File: src/rtl/pipeline_mem_arbiter.sv
// pipeline_mem_arbiter
//   Shares one single-port unified memory between the IF stage (fetch) and the
//   MEM stage (load/store). Each access runs as a req/ack handshake. The MEM
//   stage wins arbitration unless fetch has been passed over STARVE_LIMIT
//   times in a row. A stuck memory is abandoned after TIMEOUT_CYC wait cycles,
//   and the access is then acked with an error.
//
// Ports
//   clk, reset          clock (rising edge), asynchronous active-low reset
//   flush               redirect: kills the pending or in-flight fetch ack
//   if_req/if_addr      fetch request (held until if_ack)
//   if_rdata/if_ack/if_err   fetch response (one-cycle ack pulse)
//   dm_req/dm_we/dm_addr/dm_wdata   load/store request (held until dm_ack)
//   dm_rdata/dm_ack/dm_err          load/store response (one-cycle ack pulse)
//   mem_req/mem_we/mem_addr/mem_wdata   memory strobe, held until mem_ready
//   mem_rdata/mem_ready             memory response
//   stall_if, stall_mem             pipeline freeze requests
//
// state      | meaning
// -----------+-------------------------------------------------------------
// ST_IDLE    | no access in flight; arbitrate between dm_req and if_req
// ST_BUSY_DM | data access on the memory bus, waiting for mem_ready
// ST_BUSY_IF | fetch on the memory bus, waiting for mem_ready
module pipeline_mem_arbiter #(
    parameter int ADDR_W       = 64,
    parameter int DATA_W       = 64,
    parameter int STARVE_LIMIT = 4,
    parameter int TIMEOUT_CYC  = 255
) (
    input  logic              clk,
    input  logic              reset,
    input  logic              flush,
    input  logic              if_req,
    input  logic [ADDR_W-1:0] if_addr,
    output logic [31:0]       if_rdata,
    output logic              if_ack,
    output logic              if_err,
    input  logic              dm_req,
    input  logic              dm_we,
    input  logic [ADDR_W-1:0] dm_addr,
    input  logic [DATA_W-1:0] dm_wdata,
    output logic [DATA_W-1:0] dm_rdata,
    output logic              dm_ack,
    output logic              dm_err,
    output logic              mem_req,
    output logic              mem_we,
    output logic [ADDR_W-1:0] mem_addr,
    output logic [DATA_W-1:0] mem_wdata,
    input  logic [DATA_W-1:0] mem_rdata,
    input  logic              mem_ready,
    output logic              stall_if,
    output logic              stall_mem
);

    localparam int SW     = $clog2(STARVE_LIMIT + 1);
    localparam int WAIT_W = $clog2(TIMEOUT_CYC + 1);

    typedef enum logic [1:0] {
        ST_IDLE    = 2'd0,
        ST_BUSY_DM = 2'd1,
        ST_BUSY_IF = 2'd2
    } state_t;

    state_t              state_q, state_d;
    logic                mem_req_q, mem_req_d;
    logic                mem_we_q, mem_we_d;
    logic [ADDR_W-1:0]   mem_addr_q, mem_addr_d;
    logic [DATA_W-1:0]   mem_wdata_q, mem_wdata_d;
    logic [31:0]         if_rdata_q, if_rdata_d;
    logic                if_ack_q, if_ack_d;
    logic                if_err_q, if_err_d;
    logic [DATA_W-1:0]   dm_rdata_q, dm_rdata_d;
    logic                dm_ack_q, dm_ack_d;
    logic                dm_err_q, dm_err_d;
    logic [SW-1:0]       starve_q, starve_d;
    logic [WAIT_W-1:0]   wait_q, wait_d;
    logic                flush_seen_q, flush_seen_d;

    logic force_if;
    logic timed_out;
    logic if_drop;

    // Fetch has waited through STARVE_LIMIT data grants: it must go next.
    assign force_if  = if_req && (starve_q == SW'(STARVE_LIMIT));
    assign timed_out = (wait_q == WAIT_W'(TIMEOUT_CYC));
    // A flush in the completing cycle counts as well as an earlier one.
    assign if_drop   = flush_seen_q | flush;

    always_ff @(posedge clk or negedge reset) begin
        if (!reset) begin
            state_q      <= ST_IDLE;
            mem_req_q    <= 1'b0;
            mem_we_q     <= 1'b0;
            mem_addr_q   <= '0;
            mem_wdata_q  <= '0;
            if_rdata_q   <= '0;
            if_ack_q     <= 1'b0;
            if_err_q     <= 1'b0;
            dm_rdata_q   <= '0;
            dm_ack_q     <= 1'b0;
            dm_err_q     <= 1'b0;
            starve_q     <= '0;
            wait_q       <= '0;
            flush_seen_q <= 1'b0;
        end else begin
            state_q      <= state_d;
            mem_req_q    <= mem_req_d;
            mem_we_q     <= mem_we_d;
            mem_addr_q   <= mem_addr_d;
            mem_wdata_q  <= mem_wdata_d;
            if_rdata_q   <= if_rdata_d;
            if_ack_q     <= if_ack_d;
            if_err_q     <= if_err_d;
            dm_rdata_q   <= dm_rdata_d;
            dm_ack_q     <= dm_ack_d;
            dm_err_q     <= dm_err_d;
            starve_q     <= starve_d;
            wait_q       <= wait_d;
            flush_seen_q <= flush_seen_d;
        end
    end

    always_comb begin
        state_d      = state_q;
        mem_req_d    = mem_req_q;
        mem_we_d     = mem_we_q;
        mem_addr_d   = mem_addr_q;
        mem_wdata_d  = mem_wdata_q;
        if_rdata_d   = if_rdata_q;
        if_ack_d     = 1'b0;
        if_err_d     = 1'b0;
        dm_rdata_d   = dm_rdata_q;
        dm_ack_d     = 1'b0;
        dm_err_d     = 1'b0;
        starve_d     = starve_q;
        wait_d       = wait_q;
        flush_seen_d = flush_seen_q;

        case (state_q)
            ST_IDLE: begin
                if (dm_req && !force_if) begin
                    state_d     = ST_BUSY_DM;
                    mem_req_d   = 1'b1;
                    mem_we_d    = dm_we;
                    mem_addr_d  = dm_addr;
                    mem_wdata_d = dm_wdata;
                    wait_d      = '0;
                    if (if_req && (starve_q != SW'(STARVE_LIMIT))) begin
                        starve_d = starve_q + SW'(1);
                    end
                end else if (if_req && !flush) begin
                    state_d      = ST_BUSY_IF;
                    mem_req_d    = 1'b1;
                    mem_we_d     = 1'b0;
                    mem_addr_d   = if_addr;
                    mem_wdata_d  = '0;
                    wait_d       = '0;
                    starve_d     = '0;
                    flush_seen_d = 1'b0;
                end
            end

            ST_BUSY_DM: begin
                if (mem_ready) begin
                    state_d   = ST_IDLE;
                    mem_req_d = 1'b0;
                    mem_we_d  = 1'b0;
                    dm_ack_d  = 1'b1;
                    // A store leaves the last load result visible.
                    if (!mem_we_q) begin
                        dm_rdata_d = mem_rdata;
                    end
                end else if (timed_out) begin
                    state_d    = ST_IDLE;
                    mem_req_d  = 1'b0;
                    mem_we_d   = 1'b0;
                    dm_ack_d   = 1'b1;
                    dm_err_d   = 1'b1;
                    dm_rdata_d = '0;
                end else begin
                    wait_d = wait_q + WAIT_W'(1);
                end
            end

            ST_BUSY_IF: begin
                flush_seen_d = flush_seen_q | flush;
                if (mem_ready) begin
                    state_d   = ST_IDLE;
                    mem_req_d = 1'b0;
                    if (!if_drop) begin
                        if_ack_d   = 1'b1;
                        if_rdata_d = mem_rdata[31:0];
                    end
                end else if (timed_out) begin
                    state_d   = ST_IDLE;
                    mem_req_d = 1'b0;
                    if (!if_drop) begin
                        if_ack_d   = 1'b1;
                        if_err_d   = 1'b1;
                        if_rdata_d = '0;
                    end
                end else begin
                    wait_d = wait_q + WAIT_W'(1);
                end
            end

            default: begin
                state_d   = ST_IDLE;
                mem_req_d = 1'b0;
                mem_we_d  = 1'b0;
            end
        endcase
    end

    assign mem_req   = mem_req_q;
    assign mem_we    = mem_we_q;
    assign mem_addr  = mem_addr_q;
    assign mem_wdata = mem_wdata_q;
    assign if_rdata  = if_rdata_q;
    assign if_ack    = if_ack_q;
    assign if_err    = if_err_q;
    assign dm_rdata  = dm_rdata_q;
    assign dm_ack    = dm_ack_q;
    assign dm_err    = dm_err_q;
    assign stall_if  = if_req & ~if_ack_q;
    assign stall_mem = dm_req & ~dm_ack_q;

endmodule

File: config.mk
export PLATFORM = asap7
export DESIGN_NAME = pipeline_mem_arbiter
export DESIGN_NICKNAME = d
export VERILOG_FILES = /design/src/rtl/pipeline_mem_arbiter.sv
export SDC_FILE = /design/constraint.sdc
export NUM_CORES = 1
export LEC_CHECK = 0
export ABC_AREA = 1
export BUFFER_PORTS_ARGS = -buffer_cell BUFx2_ASAP7_75t_R
export CAP_MARGIN = 20
export CORE_MARGIN = 2.5
export CORE_UTILIZATION = 50
export CORNER = BC
export DETAILED_ROUTE_END_ITERATION = 8
export MAX_ROUTING_LAYER = M5
export PLACE_DENSITY = 0.8
export SKIP_CTS_REPAIR_TIMING = 1
export SLEW_MARGIN = 25
export SYNTH_ARGS = -nofsm -noshare
export SYNTH_HDL_FRONTEND = slang
export SYNTH_SLANG_ARGS = --single-unit
export TNS_END_PERCENT = 1
File: constraint.sdc
# times in ps, capacitances in fF
create_clock -name clk -period 240 [get_ports clk]
set_input_delay 48 -clock clk [delete_from_list [all_inputs] [get_ports clk]]
set_output_delay 48 -clock clk [all_outputs]
set_load 5 [all_outputs]
File: asap7_excerpts/config.mk
# Excerpt of asap7/config.mk
# A value set with ?= is a default, which the design's own settings replace.
export DONT_USE_CELLS          = *x1p*_ASAP7* *xp*_ASAP7*
export DONT_USE_CELLS          += SDF* ICG*
export IO_PLACER_H             ?= M4
export IO_PLACER_V             ?= M5
export PLACE_DENSITY ?= 0.60
export MIN_ROUTING_LAYER       ?= M2
export MIN_CLK_ROUTING_LAYER   ?= M4
export MAX_ROUTING_LAYER       ?= M7
File: asap7_excerpts/tech.lef
# Excerpt of asap7/lef/asap7_tech_1x_201209.lef
LAYER M1
  TYPE ROUTING ;
  DIRECTION VERTICAL ;
  PITCH 0.036 ;
  WIDTH 0.018 ;
END M1
LAYER M2
  TYPE ROUTING ;
  DIRECTION HORIZONTAL ;
  WIDTH 0.018 ;
  PITCH 0.045 0.036 ;
END M2
LAYER M3
  TYPE ROUTING ;
  DIRECTION VERTICAL ;
  PITCH 0.036 ;
  WIDTH 0.018 ;
END M3
LAYER M4
  TYPE ROUTING ;
  DIRECTION HORIZONTAL ;
  PITCH 0.048 ;
  WIDTH 0.024 ;
END M4
LAYER M5
  TYPE ROUTING ;
  DIRECTION VERTICAL ;
  PITCH 0.048 ;
  WIDTH 0.024 ;
END M5
LAYER M6
  TYPE ROUTING ;
  DIRECTION HORIZONTAL ;
  PITCH 0.064 ;
  WIDTH 0.032 ;
END M6
LAYER M7
  TYPE ROUTING ;
  DIRECTION VERTICAL ;
  PITCH 0.064 ;
  WIDTH 0.032 ;
  TYPE ROUTING ;
  DIRECTION VERTICAL ;
END M7
# Excerpt of asap7/lef/asap7sc7p5t_28_R_1x_220121a.lef
SITE asap7sc7p5t
  CLASS CORE ;
  SIZE 0.054 BY 0.270 ;
END asap7sc7p5t
File: asap7_excerpts/setRC.tcl
# Excerpt of asap7/setRC.tcl
# kohm/um and fF/um, for estimates until the routed wires are extracted.
set_layer_rc -layer M2 -resistance 4.62311E-02 -capacitance 1.84542E-01
set_layer_rc -layer M3 -resistance 3.63251E-02 -capacitance 1.53955E-01
set_layer_rc -layer M4 -resistance 2.03083E-02 -capacitance 1.89434E-01
set_layer_rc -layer M5 -resistance 1.93005E-02 -capacitance 1.71593E-01
set_layer_rc -layer M6 -resistance 1.18619E-02 -capacitance 1.76146E-01
set_layer_rc -layer M7 -resistance 1.25311E-02 -capacitance 1.47030E-01
set_wire_rc -signal -resistance 3.23151E-02 -capacitance 1.73323E-01
set_wire_rc -clock -resistance 5.13971E-02 -capacitance 1.44549E-01
File: asap7_excerpts/cells.lib
/* Excerpt of the cell library that the flow read, with its values unchanged. Cells: for some kinds
   of gate, the type with the most total area after synthesis (run 1). Some cells of the worst setup
   path after layout (run 1) are included. Delay tables are given for some arcs of that path. Where
   several tables fit an arc's edges, the slowest sets its delay; tables that set no delay on this
   path are left out. Units and nominal conditions, the same in each file, are given once. Other
   cells, attributes and tables are omitted. */
/* asap7/lib/NLDM/asap7sc7p5t_INVBUF_RVT_FF_nldm_220122.lib.gz */
library (asap7sc7p5t_INVBUF_RVT_FF_nldm_211120) {
  delay_model : table_lookup;
  capacitive_load_unit (1,ff);
  leakage_power_unit : "1pW";
  time_unit : "1ps";
  voltage_unit : "1V";
  nom_temperature : 0;
  nom_voltage : 0.77;
  operating_conditions (PVT_0P77V_0C) {
    process : 1;
    temperature : 0;
    voltage : 0.77;
  }
  lu_table_template (delay_template_7x7_x1) {
    variable_1 : input_net_transition;
    variable_2 : total_output_net_capacitance;
  }
  cell (BUFx24_ASAP7_75t_R) {
    area : 0.4374;
    pin (Y) {
      direction : output;
      function : "A";
      timing () {
        related_pin : "A";
        timing_sense : positive_unate;
        timing_type : combinational;
        cell_rise (delay_template_7x7_x1) {
          index_1 ("5, 10, 20, 40, 80, 160, 320");
          index_2 ("23.04, 46.08, 92.16, 184.32, 368.64, 737.28, 1474.56");
          values ( \
            "19.8052, 24.1223, 31.8917, 46.6641, 75.8059, 133.944, 250.153", \
            "21.3724, 25.6943, 33.4537, 48.2315, 77.3716, 135.515, 251.734", \
            "24.3274, 28.6375, 36.3983, 51.1771, 80.3234, 138.469, 254.673", \
            "29.2686, 33.5996, 41.4029, 56.19, 85.3422, 143.464, 259.675", \
            "36.0142, 40.4219, 48.2804, 63.1409, 92.2775, 150.425, 266.573", \
            "44.6759, 49.2876, 57.2761, 72.1015, 101.2, 159.52, 275.603", \
            "55.2209, 60.1839, 68.4429, 83.4131, 112.452, 170.593, 287.557" \
          );
        }
      }
    }
    pin (A) {
      direction : input;
      capacitance : 2.60735;
    }
  }
  cell (INVx1_ASAP7_75t_R) {
    area : 0.04374;
    leakage_power () {
      value : 32.6162;
    }
    pin (Y) {
      direction : output;
      function : "!A";
    }
    pin (A) {
      direction : input;
      capacitance : 0.683716;
    }
  }
}
/* asap7/lib/NLDM/asap7sc7p5t_OA_RVT_FF_nldm_211120.lib.gz */
library (asap7sc7p5t_OA_RVT_FF_nldm_211120) {
  lu_table_template (delay_template_7x7_x1) {
    variable_1 : input_net_transition;
    variable_2 : total_output_net_capacitance;
  }
  cell (OAI21x1_ASAP7_75t_R) {
    area : 0.11664;
    leakage_power () {
      value : 91.5746;
    }
    pin (Y) {
      direction : output;
      function : "(!A1 * !A2) + (!B)";
      timing () {
        related_pin : "B";
        timing_sense : negative_unate;
        timing_type : combinational;
        when : "(!A1 * A2)";
        cell_fall (delay_template_7x7_x1) {
          index_1 ("5, 10, 20, 40, 80, 160, 320");
          index_2 ("0.72, 1.44, 2.88, 5.76, 11.52, 23.04, 46.08");
          values ( \
            "6.41503, 7.94793, 10.8912, 16.7177, 28.2227, 51.147, 97.0031", \
            "7.78411, 9.36725, 12.2977, 18.1639, 29.6751, 52.5956, 98.4508", \
            "9.66994, 11.7389, 15.2334, 21.1872, 32.652, 55.5896, 101.466", \
            "12.1052, 14.8063, 19.3571, 26.8192, 38.8282, 61.7045, 107.501", \
            "15.1958, 18.5703, 24.6103, 34.2527, 49.8587, 74.4561, 119.809", \
            "19.0765, 23.6156, 31.3625, 44.044, 64.2325, 95.8091, 145.462", \
            "23.9002, 29.6323, 39.6863, 56.1053, 82.5741, 124.173, 187.561" \
          );
        }
      }
    }
    pin (A1) {
      direction : input;
      capacitance : 1.23921;
    }
    pin (A2) {
      direction : input;
      capacitance : 1.07892;
    }
    pin (B) {
      direction : input;
      capacitance : 1.37889;
    }
  }
}
/* asap7/lib/NLDM/asap7sc7p5t_SIMPLE_RVT_FF_nldm_211120.lib.gz */
library (asap7sc7p5t_SIMPLE_RVT_FF_nldm_250407) {
  cell (NAND2x1_ASAP7_75t_R) {
    area : 0.08748;
    cell_leakage_power : 73.0228;
    leakage_power () {
      value : 73.0228;
    }
    pin (Y) {
      direction : output;
      function : "(!A) + (!B)";
    }
    pin (A) {
      direction : input;
      capacitance : 1.07898;
    }
    pin (B) {
      direction : input;
      capacitance : 1.08055;
    }
  }
}
/* asap7/lib/NLDM/asap7sc7p5t_SEQ_RVT_FF_nldm_220123.lib */
library (asap7sc7p5t_SEQ_RVT_FF_nldm_220123) {
  lu_table_template (delay_template_7x7) {
    variable_1 : input_net_transition;
    variable_2 : total_output_net_capacitance;
  }
  cell (DFFASRHQNx1_ASAP7_75t_R) {
    area : 0.37908;
    leakage_power () {
      value : 190.671;
    }
    pin (QN) {
      direction : output;
      function : "IQN";
      timing () {
        related_pin : "CLK";
        timing_sense : non_unate;
        timing_type : rising_edge;
        cell_fall (delay_template_7x7) {
          index_1 ("5, 10, 20, 40, 80, 160, 320");
          index_2 ("0.72, 1.44, 2.88, 5.76, 11.52, 23.04, 46.08");
          values ( \
            "36.5224, 40.4407, 46.7566, 56.3899, 71.9257, 99.6584, 153.253", \
            "38.0546, 41.9779, 48.2945, 57.9249, 73.4601, 101.169, 154.744", \
            "40.8568, 44.7739, 51.0991, 60.73, 76.2625, 103.966, 157.508", \
            "45.0069, 48.9207, 55.2367, 64.8754, 80.4174, 108.155, 161.747", \
            "50.5199, 54.4289, 60.7485, 70.3828, 85.9414, 113.695, 167.257", \
            "57.7569, 61.6462, 67.9493, 77.5765, 93.1119, 120.851, 174.49", \
            "66.8251, 70.6945, 76.9778, 86.5942, 102.135, 129.85, 183.41" \
          );
        }
      }
    }
    pin (CLK) {
      direction : input;
      capacitance : 0.503152;
    }
    pin (D) {
      direction : input;
      capacitance : 0.623429;
    }
    pin (RESETN) {
      direction : input;
      capacitance : 0.802909;
    }
    pin (SETN) {
      direction : input;
      capacitance : 1.16446;
    }
    ff (IQN,IQNN) {
      clear : "!SETN";
      clocked_on : "CLK";
      next_state : "!D";
      preset : "!RESETN";
    }
  }
}
# The excerpt's cells in the synthesized netlist (run 1)
# cell count area_um2
set synth_cells_by_type {}
lappend synth_cells_by_type {DFFASRHQNx1 244 92.496}
lappend synth_cells_by_type {OAI21x1 214 24.961}
lappend synth_cells_by_type {NAND2x1 216 18.896}
lappend synth_cells_by_type {INVx1 253 11.066}
lappend synth_cells_by_type {{types not in the excerpt (19)} 366 34.788}
lappend synth_cells_by_type {total 1293 182.206}

# Slew, load and delay along the final worst setup path (run 1)
# Loads are pin plus wire capacitance. Wire resistance can move a delay away from a plain table lookup.
dict set report layout_launch {
  kind {register to register}
  launch_clock_arrival_ps 72.8
}
# cell arc edge_in_out input_wire_delay_ps input_transition_ps load_fF arc_delay_ps
set layout_path_arcs {}
lappend layout_path_arcs {DFFASRHQNx1 CLK->QN rise->fall 0.0 12.8 3.37 50.6}
lappend layout_path_arcs {OAI21x1 A1->Y fall->rise 0.3 29.9 4.82 25.9}
lappend layout_path_arcs {BUFx24 A->Y rise->rise 0.2 37.3 53.84 26.2}
lappend layout_path_arcs {AO21x1 A2->Y rise->rise 56.8 179.2 2.19 32.0}
lappend layout_path_arcs {OAI21x1 B->Y rise->fall 0.6 19.0 1.20 10.8}
lappend layout_path_arcs {BUFx2 A->Y fall->fall 0.1 13.4 1.19 15.7}
lappend layout_path_arcs {OAI21x1 A2->Y fall->rise 0.1 6.5 0.72 8.0}
dict set report layout_capture {
  arrival_ps 299.9
  required_ps 299.5
  slack_ps -0.4
}

==> impl_metrics.prom, run 1 <==
# TYPE chip_impl_metric gauge
chip_impl_metric{name="htree_levels",unit=""} 1
chip_impl_info{name="timing.critical_path.from_type",value="register"} 1
chip_impl_metric{name="layout-drive-gt1-share",unit="%"} 43.1
chip_impl_metric{name="number_of_cells_on_the_worst_reg_to_reg_path",unit=""} 6
chip_impl_info{name="run_status",value="finished, violations left"} 1
chip_impl_metric{name="utilization",unit="%"} 76.6
chip_impl_metric{name="syn_inst",unit=""} 1293
chip_impl_info{name="failed_checks",value="negative setup slack"} 1
chip_impl_metric{name="cts_made_buffers",unit=""} 27
chip_impl_metric{name="timing.final.setup_violations",unit=""} 1
chip_impl_metric{name="mappedNetlistArea",unit="um^2"} 182
chip_impl_metric{name="critPathMaxFanout",unit=""} 64
chip_impl_metric{name="maxSlewHeadroom",unit="%"} 43.8
chip_impl_metric{name="ff_latch_area",unit="um^2"} 92.5
chip_impl_metric{name="layout.nets",unit=""} 2711
chip_impl_metric{name="post_route_worst_setup_slack",unit="ps"} -0.384
chip_impl_metric{name="dr_total_vias",unit=""} 17200
chip_impl_metric{name="area_of_the_die",unit="um^2"} 580
chip_impl_metric{name="power-per-cell-area",unit="mW/mm^2"} 34800
chip_impl_info{name="worst_path_cell_trace",value="OAI21x1 > BUFx24 > AO21x1 > OAI21x1 > BUFx2 > OAI21x1"} 1
chip_impl_metric{name="synth_seq_cells",unit=""} 244
chip_impl_metric{name="gp_congestion",unit=""} 0.638
chip_impl_metric{name="worst_slew_pin_slew",unit="ps"} 180
chip_impl_metric{name="netlist-cell-type-count",unit=""} 23
chip_impl_metric{name="yosysSeqAreaShare",unit="%"} 50.8
chip_impl_metric{name="coreArea",unit="um^2"} 354
chip_impl_metric{name="timing.critical_path.depth",unit=""} 6
chip_impl_metric{name="worst_ep_required_time",unit="ps"} 300
chip_impl_metric{name="yosys_warnings",unit=""} 1
chip_impl_metric{name="fp.dieH",unit="um"} 24.1
chip_impl_metric{name="maximum_number_of_pins_on_one_net_before_global_route_repair",unit=""} 66
chip_impl_metric{name="timing.max_cap.violations",unit=""} 0
chip_impl_metric{name="place_worst_setup_slack",unit="ps"} 4.53
chip_impl_metric{name="min_period_over_period",unit="%"} 100
chip_impl_metric{name="place_hpwl",unit="um"} 4280
chip_impl_metric{name="clock_sink_count",unit=""} 244
chip_impl_metric{name="finalClockSkew",unit="ps"} 6.66
chip_impl_metric{name="initial_utilization",unit="%"} 51.5
chip_impl_metric{name="flow.area_growth_from_synthesis",unit="%"} 48.8
chip_impl_info{name="most_used_cells_in_the_layout_excluding_fill_and_tap_cells",value="926 x BUFx2_ASAP7_75t_R, 253 x INVx1_ASAP7_75t_R, 244 x DFFASRHQNx1_ASAP7_75t_R, 244 x TIEHIx1_ASAP7_75t_R, 215 x NAND2x1_ASAP7_75t_R"} 1
chip_impl_metric{name="final_antenna_violating_net_count",unit=""} 0
chip_impl_metric{name="vias_in_the_first_global_route",unit=""} 13400
chip_impl_metric{name="p_leak",unit="nW"} 127
chip_impl_metric{name="worstSkewPairLatency",unit="ps"} 75
chip_impl_metric{name="layout.cells.non_filler",unit=""} 2606
chip_impl_metric{name="drc",unit=""} 0
chip_impl_info{name="cp_common_cell",value="OAI21x1_ASAP7_75t_R"} 1
chip_impl_metric{name="syn_area_per_cell",unit="um^2"} 0.141
chip_impl_metric{name="timing.critical_path.buf_inv",unit=""} 2
chip_impl_metric{name="drt_iter0_drc",unit=""} 364
chip_impl_metric{name="crit_path_max_incr_delay",unit="ps"} 51
chip_impl_metric{name="worst_ep_arrival_time",unit="ps"} 300
chip_impl_metric{name="finalMaxSlewViolations",unit=""} 0
chip_impl_metric{name="multiInputGateArea",unit="um^2"} 72.4
chip_impl_metric{name="clk_pin_slew_worst_paths",unit="ps"} 14
chip_impl_metric{name="dpl.cell_count",unit=""} 2128
chip_impl_metric{name="number_of_detailed_routing_iterations_run_before_antenna_repair",unit=""} 4
chip_impl_metric{name="wl",unit="um"} 6370
chip_impl_metric{name="viasPerCell",unit=""} 6.58
chip_impl_metric{name="die-width",unit="um"} 24.1
chip_impl_info{name="critical_path.top_delay_family",value="compound AO/OA/AOI/OAI gates"} 1
chip_impl_info{name="critical_path_class",value="register to register"} 1
chip_impl_info{name="timing.critical_path.slowest_stage_cell",value="DFFASRHQNx1_ASAP7_75t_R"} 1
chip_impl_metric{name="portBuffers",unit=""} 494
chip_impl_metric{name="n_fill_cell",unit=""} 1414
chip_impl_metric{name="routedWlPerCell",unit="um"} 2.44
chip_impl_metric{name="vdd_drop_max",unit="mV"} 9.57
chip_impl_metric{name="site_row_count",unit=""} 69
chip_impl_info{name="min_path_type",value="input pin to register"} 1
chip_impl_metric{name="grt_pass1_wl",unit="um"} 8010
chip_impl_metric{name="max_freq",unit="GHz"} 4.16
chip_impl_metric{name="cts.path.max_buffers",unit=""} 3
chip_impl_metric{name="ios",unit=""} 495
chip_impl_metric{name="globalRoute.totalOverflow",unit=""} 0
chip_impl_metric{name="hold_depth",unit=""} 3
chip_impl_metric{name="antenna-diode-count",unit=""} 0
chip_impl_metric{name="final_critical_delay_including_setup_and_external_delays",unit="ps"} 240
chip_impl_info{name="end_kind",value="register"} 1
chip_impl_info{name="rsz0062_at_grt",value="false"} 1
chip_impl_info{name="cts_root_buf",value="BUFx4_ASAP7_75t_R"} 1
chip_impl_metric{name="timing.final.hold_violations",unit=""} 0
chip_impl_metric{name="grt_util_overall",unit="%"} 14.1
chip_impl_info{name="clock_tree_from_tritoncts",value="built"} 1
chip_impl_info{name="layout.cells.most_common",value="BUFx2_ASAP7_75t_R"} 1
-- sequential cells by signal (all words and copies together), names as in the netlist --
register / cells
starve_q: 3
if_err: 1
mem_req: 1
dm_ack: 1
mem_we: 1
wait_q: 8
flush_seen_q: 1
if_ack: 1
dm_err: 1
state_q: 2
if_rdata: 32
mem_addr: 64
dm_rdata: 64
mem_wdata: 64
-- worst register-to-register path, delay by kind of cell (launching register included) --
family / cells / stage delay (ps)
AOI/OAI and AO/OA: 4 / 134
DFF: 1 / 51
buffers and inverters: 2 / 42
-- per-layer routing --
layer,global-route usage [%],vias up,wire (um)
M3,19.9,1671,2970
M6,-,0,0
M1,-,6117,-
M5,4.25,0,435
M4,6.71,320,1080
M7,-,-,0
M2,22.7,9052,1890
-- synthesized netlist by cell type --
cell type | instances | area [um^2]
OAI21x1_ASAP7_75t_R | 214 | 25.0
AO21x1_ASAP7_75t_R | 101 | 8.84
NAND2x2_ASAP7_75t_R | 2 | 0.292
XOR2x2_ASAP7_75t_R | 1 | 0.160
INVx1_ASAP7_75t_R | 253 | 11.1
AND2x2_ASAP7_75t_R | 39 | 3.41
DFFASRHQNx1_ASAP7_75t_R | 244 | 92.5
AOI21x1_ASAP7_75t_R | 8 | 0.933
BUFx4f_ASAP7_75t_R | 3 | 0.350
BUFx3_ASAP7_75t_R | 2 | 0.175
OR5x1_ASAP7_75t_R | 1 | 0.117
NOR2x2_ASAP7_75t_R | 2 | 0.292
OAI22x1_ASAP7_75t_R | 1 | 0.146
NAND2x1_ASAP7_75t_R | 216 | 18.9
XNOR2x2_ASAP7_75t_R | 1 | 0.160
AO22x1_ASAP7_75t_R | 64 | 8.40
NAND3x1_ASAP7_75t_R | 2 | 0.321
NOR2x1_ASAP7_75t_R | 26 | 2.27
TIEHIx1_ASAP7_75t_R | 1 | 0.0437
NAND3x2_ASAP7_75t_R | 1 | 0.292
BUFx2_ASAP7_75t_R | 78 | 5.69
OA21x2_ASAP7_75t_R | 1 | 0.102
AND3x1_ASAP7_75t_R | 32 | 2.80
-- stage by stage --
| step | hold WS, ps | area, um^2 | power (mW) | setup TNS, ps |
|---|---|---|---|---|
| 4_1_cts | -18.6 | 240 | 9.11 | 0 |
| 5_1_grt | 1.01 | 271 | 9.70 | 0 |
| 2_1_floorplan | 31.1 | 193 | 6.43 | 0 |
| 3_5_place_dp | 39.4 | 233 | 7.83 | 0 |
| 3_3_place_gp | 39.5 | 233 | 7.78 | 0 |
| 6_report | 4.24 | 271 | 9.43 | -0.384 |
-- final cells by class --
class | instances | share of cell area (%)
timing repair buffer | 966 | 27.0
multi-input combinational | 712 | 26.7
tie | 244 | 3.94
clock inverter | 1 | 0.0269
inverter | 253 | 4.08
clock buffer | 48 | 2.63
sequential | 244 | 34.1
tap | 138 | 1.48
-- where the power goes --
part / switching (mW) / leakage, nW / internal (mW) / total (mW)
registers: 0.253 / 27.0 / 2.48 / 2.73
clock network: 0.542 / 6.05 / 0.743 / 1.28
logic: 3.56 / 93.7 / 1.85 / 5.41
total: 4.35 / 127 / 5.07 / 9.43
-- final timing paths --
| path | start | endpoint | slack (ps) |
|---|---|---|---|
| worst max-delay path | starve_q[2] | mem_addr[10] | -0.4 |
| worst min-delay path | dm_req | starve_q[0] | 4 |
| worst max register to register | starve_q[2] | mem_addr[10] | -0.4 |
| worst min register to register | mem_req | mem_req | 39 |
| max in group asynchronous | reset | dm_rdata[48] | 154 |
| min in group asynchronous | reset | dm_rdata[10] | 6 |
-- kinds of logic after synthesis --
logic type             count (synthesis)  share of synthesized area, %
XOR/XNOR                               2                         0.176
other                                  1                        0.0240
AND/OR/NAND/NOR                      321                          15.7
AO/OA/AOI/OAI                        389                          23.8
flip-flops                           244                          50.8
buffers and inverters                336                          9.48
No activity file was read; power rests on OpenSTA's default activity.
==> run 2, diff against run 1 <==
==> constraint.sdc (replaced) <==
# times in ps, capacitances in fF
create_clock -name clk -period 240 [get_ports clk]
set_input_delay 60 -clock clk [delete_from_list [all_inputs] [get_ports clk]]
set_output_delay 60 -clock clk [all_outputs]
set_load 5 [all_outputs]
==> run 2 against run 1 <==
Against the previous run: the run still ends with negative setup slack unresolved; global-route usage is 0.15 points higher; sequential cell count stayed put; maximum frequency is 4.8% lower; first-iteration DRC count is 2.7% lower; critical path depth stayed put; hold slack better by 2.0 ps; clock skew is 1.5 ps lower; core utilization is 5.1 points lower; critical path type unchanged; largest power group unchanged; highest routed layer unchanged.
==> impl_metrics.prom, run 2 (synthesis gave the netlist of run 1 again) <==
# TYPE chip_impl_metric gauge
chip_impl_metric{name="cts.path.max_buffers",unit=""} 3
chip_impl_metric{name="p_leak",unit="nW"} 116
chip_impl_metric{name="layout-drive-gt1-share",unit="%"} 36.3
chip_impl_metric{name="maxSlewHeadroom",unit="%"} 21.2
chip_impl_metric{name="dpl.cell_count",unit=""} 2129
chip_impl_metric{name="fin_setup_tns",unit="ps"} -273
chip_impl_metric{name="worst_ep_arrival_time",unit="ps"} 312
chip_impl_info{name="run_status",value="finished, violations left"} 1
chip_impl_metric{name="place_hpwl",unit="um"} 4310
chip_impl_metric{name="number_of_detailed_routing_iterations_run_before_antenna_repair",unit=""} 4
chip_impl_metric{name="worst_slew_pin_slew",unit="ps"} 252
chip_impl_metric{name="layout.nets",unit=""} 2447
chip_impl_metric{name="wl_m3",unit="um"} 2550
chip_impl_info{name="failed_checks",value="negative setup slack"} 1
chip_impl_metric{name="timing.critical_path.buf_inv",unit=""} 2
chip_impl_info{name="cts_root_buf",value="BUFx4_ASAP7_75t_R"} 1
chip_impl_metric{name="timing.max_cap.violations",unit=""} 0
chip_impl_info{name="worstSetupStartpoint",value="starve_q[0]"} 1
chip_impl_metric{name="grt_pass1_wl",unit="um"} 8070
chip_impl_metric{name="grt_util_overall",unit="%"} 14.2
chip_impl_metric{name="area_of_the_die",unit="um^2"} 580
chip_impl_metric{name="vdd_drop_max",unit="mV"} 12.3
chip_impl_metric{name="clock_sink_count",unit=""} 244
chip_impl_metric{name="globalRoute.totalOverflow",unit=""} 0
chip_impl_metric{name="dr_total_vias",unit=""} 15400
chip_impl_metric{name="min_period_over_period",unit="%"} 105
chip_impl_metric{name="power-per-cell-area",unit="mW/mm^2"} 37100
chip_impl_metric{name="dpl-instance-area",unit="um^2"} 232
chip_impl_info{name="critical_path.top_delay_family",value="flip-flops"} 1
chip_impl_metric{name="antenna-diode-count",unit=""} 0
chip_impl_metric{name="worst_ep_required_time",unit="ps"} 299
chip_impl_metric{name="gp_congestion",unit=""} 0.631
chip_impl_metric{name="critPathMaxFanout",unit=""} 67
chip_impl_metric{name="drc",unit=""} 0
chip_impl_metric{name="clk_pin_slew_worst_paths",unit="ps"} 13
chip_impl_info{name="clock_tree_from_tritoncts",value="built"} 1
chip_impl_info{name="timing.critical_path.slowest_stage_cell",value="DFFASRHQNx1_ASAP7_75t_R"} 1
chip_impl_info{name="most_used_cells_in_the_layout_excluding_fill_and_tap_cells",value="659 x BUFx2_ASAP7_75t_R, 253 x INVx1_ASAP7_75t_R, 244 x DFFASRHQNx1_ASAP7_75t_R, 244 x TIEHIx1_ASAP7_75t_R, 215 x NAND2x1_ASAP7_75t_R"} 1
chip_impl_info{name="r2r_path_start",value="starve_q[0]"} 1
chip_impl_metric{name="layout.cells.non_filler",unit=""} 2343
chip_impl_metric{name="final_critical_delay_including_setup_and_external_delays",unit="ps"} 253
chip_impl_metric{name="coreArea",unit="um^2"} 354
chip_impl_metric{name="htree_levels",unit=""} 1
chip_impl_metric{name="viasPerCell",unit=""} 6.59
chip_impl_metric{name="ios",unit=""} 495
chip_impl_info{name="end_kind",value="register"} 1
chip_impl_metric{name="finalMaxSlewViolations",unit=""} 0
chip_impl_metric{name="die-width",unit="um"} 24.1
chip_impl_metric{name="routedWlPerCell",unit="um"} 2.46
chip_impl_metric{name="site_row_count",unit=""} 69
chip_impl_metric{name="timing.final.setup_violations",unit=""} 53
chip_impl_metric{name="vias_in_the_first_global_route",unit=""} 13500
chip_impl_info{name="layout.cells.most_common",value="BUFx2_ASAP7_75t_R"} 1
chip_impl_info{name="min_path_type",value="input pin to asynchronous set/reset pin"} 1
chip_impl_metric{name="drt-m2-wl",unit="um"} 1770
chip_impl_info{name="timing.critical_path.from_type",value="register"} 1
chip_impl_metric{name="p_total",unit="mW"} 9.38
chip_impl_metric{name="crit_path_max_incr_delay",unit="ps"} 55
chip_impl_metric{name="drt_iter0_drc",unit=""} 354
chip_impl_metric{name="finalClockSkew",unit="ps"} 5.15
chip_impl_metric{name="wl",unit="um"} 5760
chip_impl_metric{name="maximum_number_of_pins_on_one_net_before_global_route_repair",unit=""} 68
chip_impl_metric{name="fp.dieH",unit="um"} 24.1
chip_impl_metric{name="post_route_worst_setup_slack",unit="ps"} -12.6
chip_impl_info{name="critical_path_class",value="register to register"} 1
chip_impl_metric{name="final_antenna_violating_net_count",unit=""} 0
chip_impl_metric{name="timing.final.hold_violations",unit=""} 0
chip_impl_metric{name="stdcell_area",unit="um^2"} 253
chip_impl_metric{name="worstSkewPairLatency",unit="ps"} 74
chip_impl_metric{name="flow.area_growth_from_synthesis",unit="%"} 38.8
chip_impl_info{name="cp_common_cell",value="OAI21x1_ASAP7_75t_R"} 1
chip_impl_info{name="worst_path_cell_trace",value="INVx1 > OAI21x1 > NAND2x2 > BUFx6f > OAI21x1 > OAI21x1"} 1
chip_impl_metric{name="portBuffers",unit=""} 494
chip_impl_metric{name="m4_wirelength",unit="um"} 1010
chip_impl_metric{name="initial_utilization",unit="%"} 51.5
chip_impl_metric{name="max_freq",unit="GHz"} 3.96
chip_impl_metric{name="utilization",unit="%"} 71.4
chip_impl_metric{name="cts_made_buffers",unit=""} 28
run 2: cell count changes in the layout (fill, tap and decap cells not counted), sizes merged:
| cell | change |
|---|---|
| INV | -1 |
| BUF | -262 |
run 2: power breakdown:
group	switching, mW	internal, mW
clock network	0.555	0.961
logic	3.44	1.69
registers	0.246	2.48
run 2: routing by layer:
metal  vias to the layer above  global-route usage (%)  part of all wire [%]
M7                           -                       -                     0
M6                           0                       -                     0
M5                           0                    4.84                   7.5
M4                         297                    7.27                    18
M3                        1374                    19.8                    44
M2                        8169                    22.4                    31
M1                        5590                       -                     -
run 2: final cells by class:
type	count	area (um^2)
clock buffers	51	8.89
fillers	1644	101
inverters	253	11.1
multi-input cells	712	72.5
flip-flops and latches	244	92.5
well taps	138	4.02
tie cells	244	10.7
repair buffers	701	53.2
run 2: worst paths after layout:
path	end	slack (ps)	cells after the start
worst max register to register	mem_addr[10]	-13	6
min in group clk	mem_addr[31]	8	4
worst max-delay path	mem_addr[10]	-13	6
worst min register to register	mem_req	41	1
worst min-delay path	if_rdata[7]	6	2
max in group asynchronous	dm_rdata[32]	138	3
run 2: worst reg2reg max path, stage by stage (launching register included):
cell and delay, ps:
DFFASRHQNx1_ASAP7_75t_R 55, INVx1_ASAP7_75t_R 17, OAI21x1_ASAP7_75t_R 15, NAND2x2_ASAP7_75t_R 14
BUFx6f_ASAP7_75t_R 22, OAI21x1_ASAP7_75t_R 102, OAI21x1_ASAP7_75t_R 15
run 2: metrics by stage:
| stage | setup slack [ps] | hold WS, ps |
|---|---|---|
| after floorplan | 17.2 | 37.2 |
| after global placement | 5.42 | 40.2 |
| after detailed placement | 2.64 | 41.2 |
| after CTS | 4.67 | -9.90 |
| after global routing | -4.03 | 0.946 |
| final | -12.6 | 6.22 |
==> run 3, diff against run 2 <==
CAP_MARGIN = unset   (was 20)
CORE_ASPECT_RATIO = 0.6   (was unset)
clock period = 273 ps   (was 240 ps; I/O delays follow)
==> run 3 against run 2 <==
Against the previous run: the run now ends clean; clock power shrank 35%; clock-buffer cell count shrank 33; critical path depth grew 2; worst setup slack improved by 31 ps; sequential power shrank 12%; critical path type unchanged; global-route usage down 0.43 points; register-to-register slack better by 31 ps; final area decreased by 6.6%; clock skew up 1.3 ps; non-clock buffer count shrank 167; critical endpoint is now dm_rdata[19].
==> impl_metrics.prom, run 3 (synthesis gave the netlist of run 1 again) <==
# TYPE chip_impl_metric gauge
chip_impl_metric{name="worstSkewPairLatency",unit="ps"} 64
chip_impl_metric{name="crit_path_max_incr_delay",unit="ps"} 57
chip_impl_metric{name="coreArea",unit="um^2"} 358
chip_impl_metric{name="layout.cells.non_filler",unit=""} 2118
chip_impl_metric{name="worst_ep_arrival_time",unit="ps"} 300
chip_impl_metric{name="drt_iter0_drc",unit=""} 431
chip_impl_metric{name="ff_latch_area",unit="um^2"} 92.5
chip_impl_metric{name="antenna-diode-count",unit=""} 0
chip_impl_metric{name="ios",unit=""} 495
chip_impl_metric{name="utilization",unit="%"} 66.0
chip_impl_metric{name="grt_pass1_wl",unit="um"} 7870
chip_impl_metric{name="place_worst_setup_slack",unit="ps"} 30.1
chip_impl_metric{name="timing.reg2reg.setup_slack",unit="ps"} 19
chip_impl_metric{name="number_of_cells_on_the_worst_reg_to_reg_path",unit=""} 8
chip_impl_info{name="layout.cells.most_common",value="BUFx2_ASAP7_75t_R"} 1
chip_impl_metric{name="fin_setup_tns",unit="ps"} 0
chip_impl_metric{name="layout.nets",unit=""} 2266
chip_impl_metric{name="vdd_drop_max",unit="mV"} 9.80
chip_impl_metric{name="multiInputGateArea",unit="um^2"} 72.4
chip_impl_metric{name="maximum_number_of_pins_on_one_net_before_global_route_repair",unit=""} 68
chip_impl_info{name="timing.critical_path.slowest_stage_cell",value="DFFASRHQNx1_ASAP7_75t_R"} 1
chip_impl_metric{name="p_leak",unit="nW"} 106
chip_impl_info{name="run_status",value="completed"} 1
chip_impl_metric{name="p_seq_share",unit="%"} 30.7
chip_impl_metric{name="initial_utilization",unit="%"} 50.9
chip_impl_metric{name="n_fill_cell",unit=""} 1887
chip_impl_info{name="rsz0062_at_grt",value="false"} 1
chip_impl_metric{name="worst_ep_required_time",unit="ps"} 319
chip_impl_metric{name="critPathMaxFanout",unit=""} 14
chip_impl_metric{name="cts.path.max_buffers",unit=""} 3
chip_impl_metric{name="final_critical_delay_including_setup_and_external_delays",unit="ps"} 254
chip_impl_metric{name="portBuffers",unit=""} 494
chip_impl_metric{name="htree_levels",unit=""} 1
chip_impl_metric{name="power-per-cell-area",unit="mW/mm^2"} 32900
chip_impl_metric{name="die-width",unit="um"} 29.6
chip_impl_info{name="most_used_cells_in_the_layout_excluding_fill_and_tap_cells",value="495 x BUFx2_ASAP7_75t_R, 253 x INVx1_ASAP7_75t_R, 244 x DFFASRHQNx1_ASAP7_75t_R, 244 x TIEHIx1_ASAP7_75t_R, 215 x NAND2x1_ASAP7_75t_R"} 1
chip_impl_metric{name="timing.critical_path.buf_inv",unit=""} 1
chip_impl_metric{name="holdWs",unit="ps"} 4.11
chip_impl_metric{name="place_hpwl",unit="um"} 4310
chip_impl_info{name="clock_tree_from_tritoncts",value="built"} 1
chip_impl_metric{name="netSwitchingFraction",unit="%"} 47.3
chip_impl_metric{name="min_period_over_period",unit="%"} 93.1
chip_impl_metric{name="clk_pin_slew_worst_paths",unit="ps"} 17
chip_impl_info{name="timing.critical_path.from_type",value="register"} 1
chip_impl_info{name="end_kind",value="register"} 1
chip_impl_metric{name="layout-drive-gt1-share",unit="%"} 30.1
chip_impl_metric{name="clock_sink_count",unit=""} 244
chip_impl_info{name="min_path_type",value="input pin to asynchronous set/reset pin"} 1
chip_impl_metric{name="timing.final.setup_violations",unit=""} 0
chip_impl_metric{name="grt_util_overall",unit="%"} 13.8
chip_impl_info{name="cts_root_buf",value="BUFx8_ASAP7_75t_R"} 1
chip_impl_metric{name="power.clock.fraction",unit="%"} 12.7
chip_impl_metric{name="p_switching",unit="mW"} 3.68
chip_impl_metric{name="wl",unit="um"} 5370
chip_impl_metric{name="final_antenna_violating_net_count",unit=""} 0
chip_impl_metric{name="site_row_count",unit=""} 54
chip_impl_metric{name="viasPerCell",unit=""} 6.75
chip_impl_metric{name="routedWlPerCell",unit="um"} 2.54
chip_impl_metric{name="dr_total_vias",unit=""} 14300
chip_impl_metric{name="finalClockSkew",unit="ps"} 6.42
chip_impl_metric{name="timing.critical_path.depth",unit=""} 8
chip_impl_metric{name="finalMaxSlewViolations",unit=""} 0
chip_impl_metric{name="globalRoute.totalOverflow",unit=""} 0
chip_impl_metric{name="dpl.cell_count",unit=""} 2095
chip_impl_metric{name="pwr-share-comb",unit="%"} 56.7
chip_impl_metric{name="fp.dieH",unit="um"} 19.8
chip_impl_metric{name="gp_congestion",unit=""} 0.622
chip_impl_metric{name="flow.area_growth_from_synthesis",unit="%"} 29.7
chip_impl_metric{name="internal_power",unit="mW"} 4.10
chip_impl_info{name="critical_path.top_delay_family",value="simple AND/OR/NAND/NOR gates"} 1
chip_impl_metric{name="max_freq",unit="GHz"} 3.93
chip_impl_metric{name="maxSlewHeadroom",unit="%"} 41.5
chip_impl_metric{name="timing.max_cap.violations",unit=""} 0
chip_impl_metric{name="worst_slew_pin_slew",unit="ps"} 187
chip_impl_metric{name="number_of_detailed_routing_iterations_run_before_antenna_repair",unit=""} 4
chip_impl_metric{name="post_route_worst_setup_slack",unit="ps"} 18.8
chip_impl_info{name="worst_path_cell_trace",value="NOR2x1 > NAND2x2 > OAI21x1 > NAND2x2 > NOR2x2 > BUFx6f > NAND2x1 > NAND2x1"} 1
chip_impl_metric{name="vias_in_the_first_global_route",unit=""} 13100
chip_impl_metric{name="timing.final.hold_violations",unit=""} 0
chip_impl_metric{name="cts_made_buffers",unit=""} 14
chip_impl_info{name="critical_path_class",value="register to register"} 1
chip_impl_metric{name="drc",unit=""} 0
chip_impl_metric{name="area_of_the_die",unit="um^2"} 587
==> run 3: changes by cell type in the layout (fill, tap and decap cells not counted), sizes merged <==
cell | before | now
INV | 253 | 257
CKINVDC | 0 | 1
BUF | 752 | 552
==> run 3: metal layers <==
metal  GRT usage (%)  vias to the layer above  wire length [um]
M1                 -                     5214                 -
M2              21.4                     7511              1640
M3              19.8                     1190              2340
M4              5.99                      383               827
M5              5.30                        0               564
M6                 -                        0                 0
M7                 -                        -                 0
==> run 3: worst paths after layout <==
kind / from / to
worst min-delay path: reset / mem_addr[36]
worst min register to register: mem_req / mem_req
worst max register to register: wait_q[2] / dm_rdata[19]
max in group asynchronous: reset / dm_rdata[30]
worst max-delay path: wait_q[2] / dm_rdata[19]
min in group clk: dm_wdata[52] / mem_wdata[52]
==> run 3: final cells by class <==
type,count,area share [%]
multi-input combinational,712,30.7
tap,108,1.33
clock inverter,5,0.315
clock buffer,18,1.99
timing repair buffer,534,17.4
sequential,244,39.1
tie,244,4.52
inverter,253,4.68
==> run 3: power by group through the flow <==
stage | clock, mW | combinational (mW) | sequential, mW
after floorplan | 0 | 3.25 | 2.40
after global placement | 0 | 4.40 | 2.41
after detailed placement | 0 | 4.43 | 2.42
after CTS | 0.992 | 4.45 | 2.39
after global routing | 1.03 | 4.60 | 2.41
final | 0.987 | 4.41 | 2.39
==> run 3: stage by stage <==
stage	instance area [um^2]	total power [mW]
final	236	7.78
after global routing	236	8.05
after CTS	236	7.83
after detailed placement	231	6.85
after global placement	231	6.81
after floorplan	193	5.65
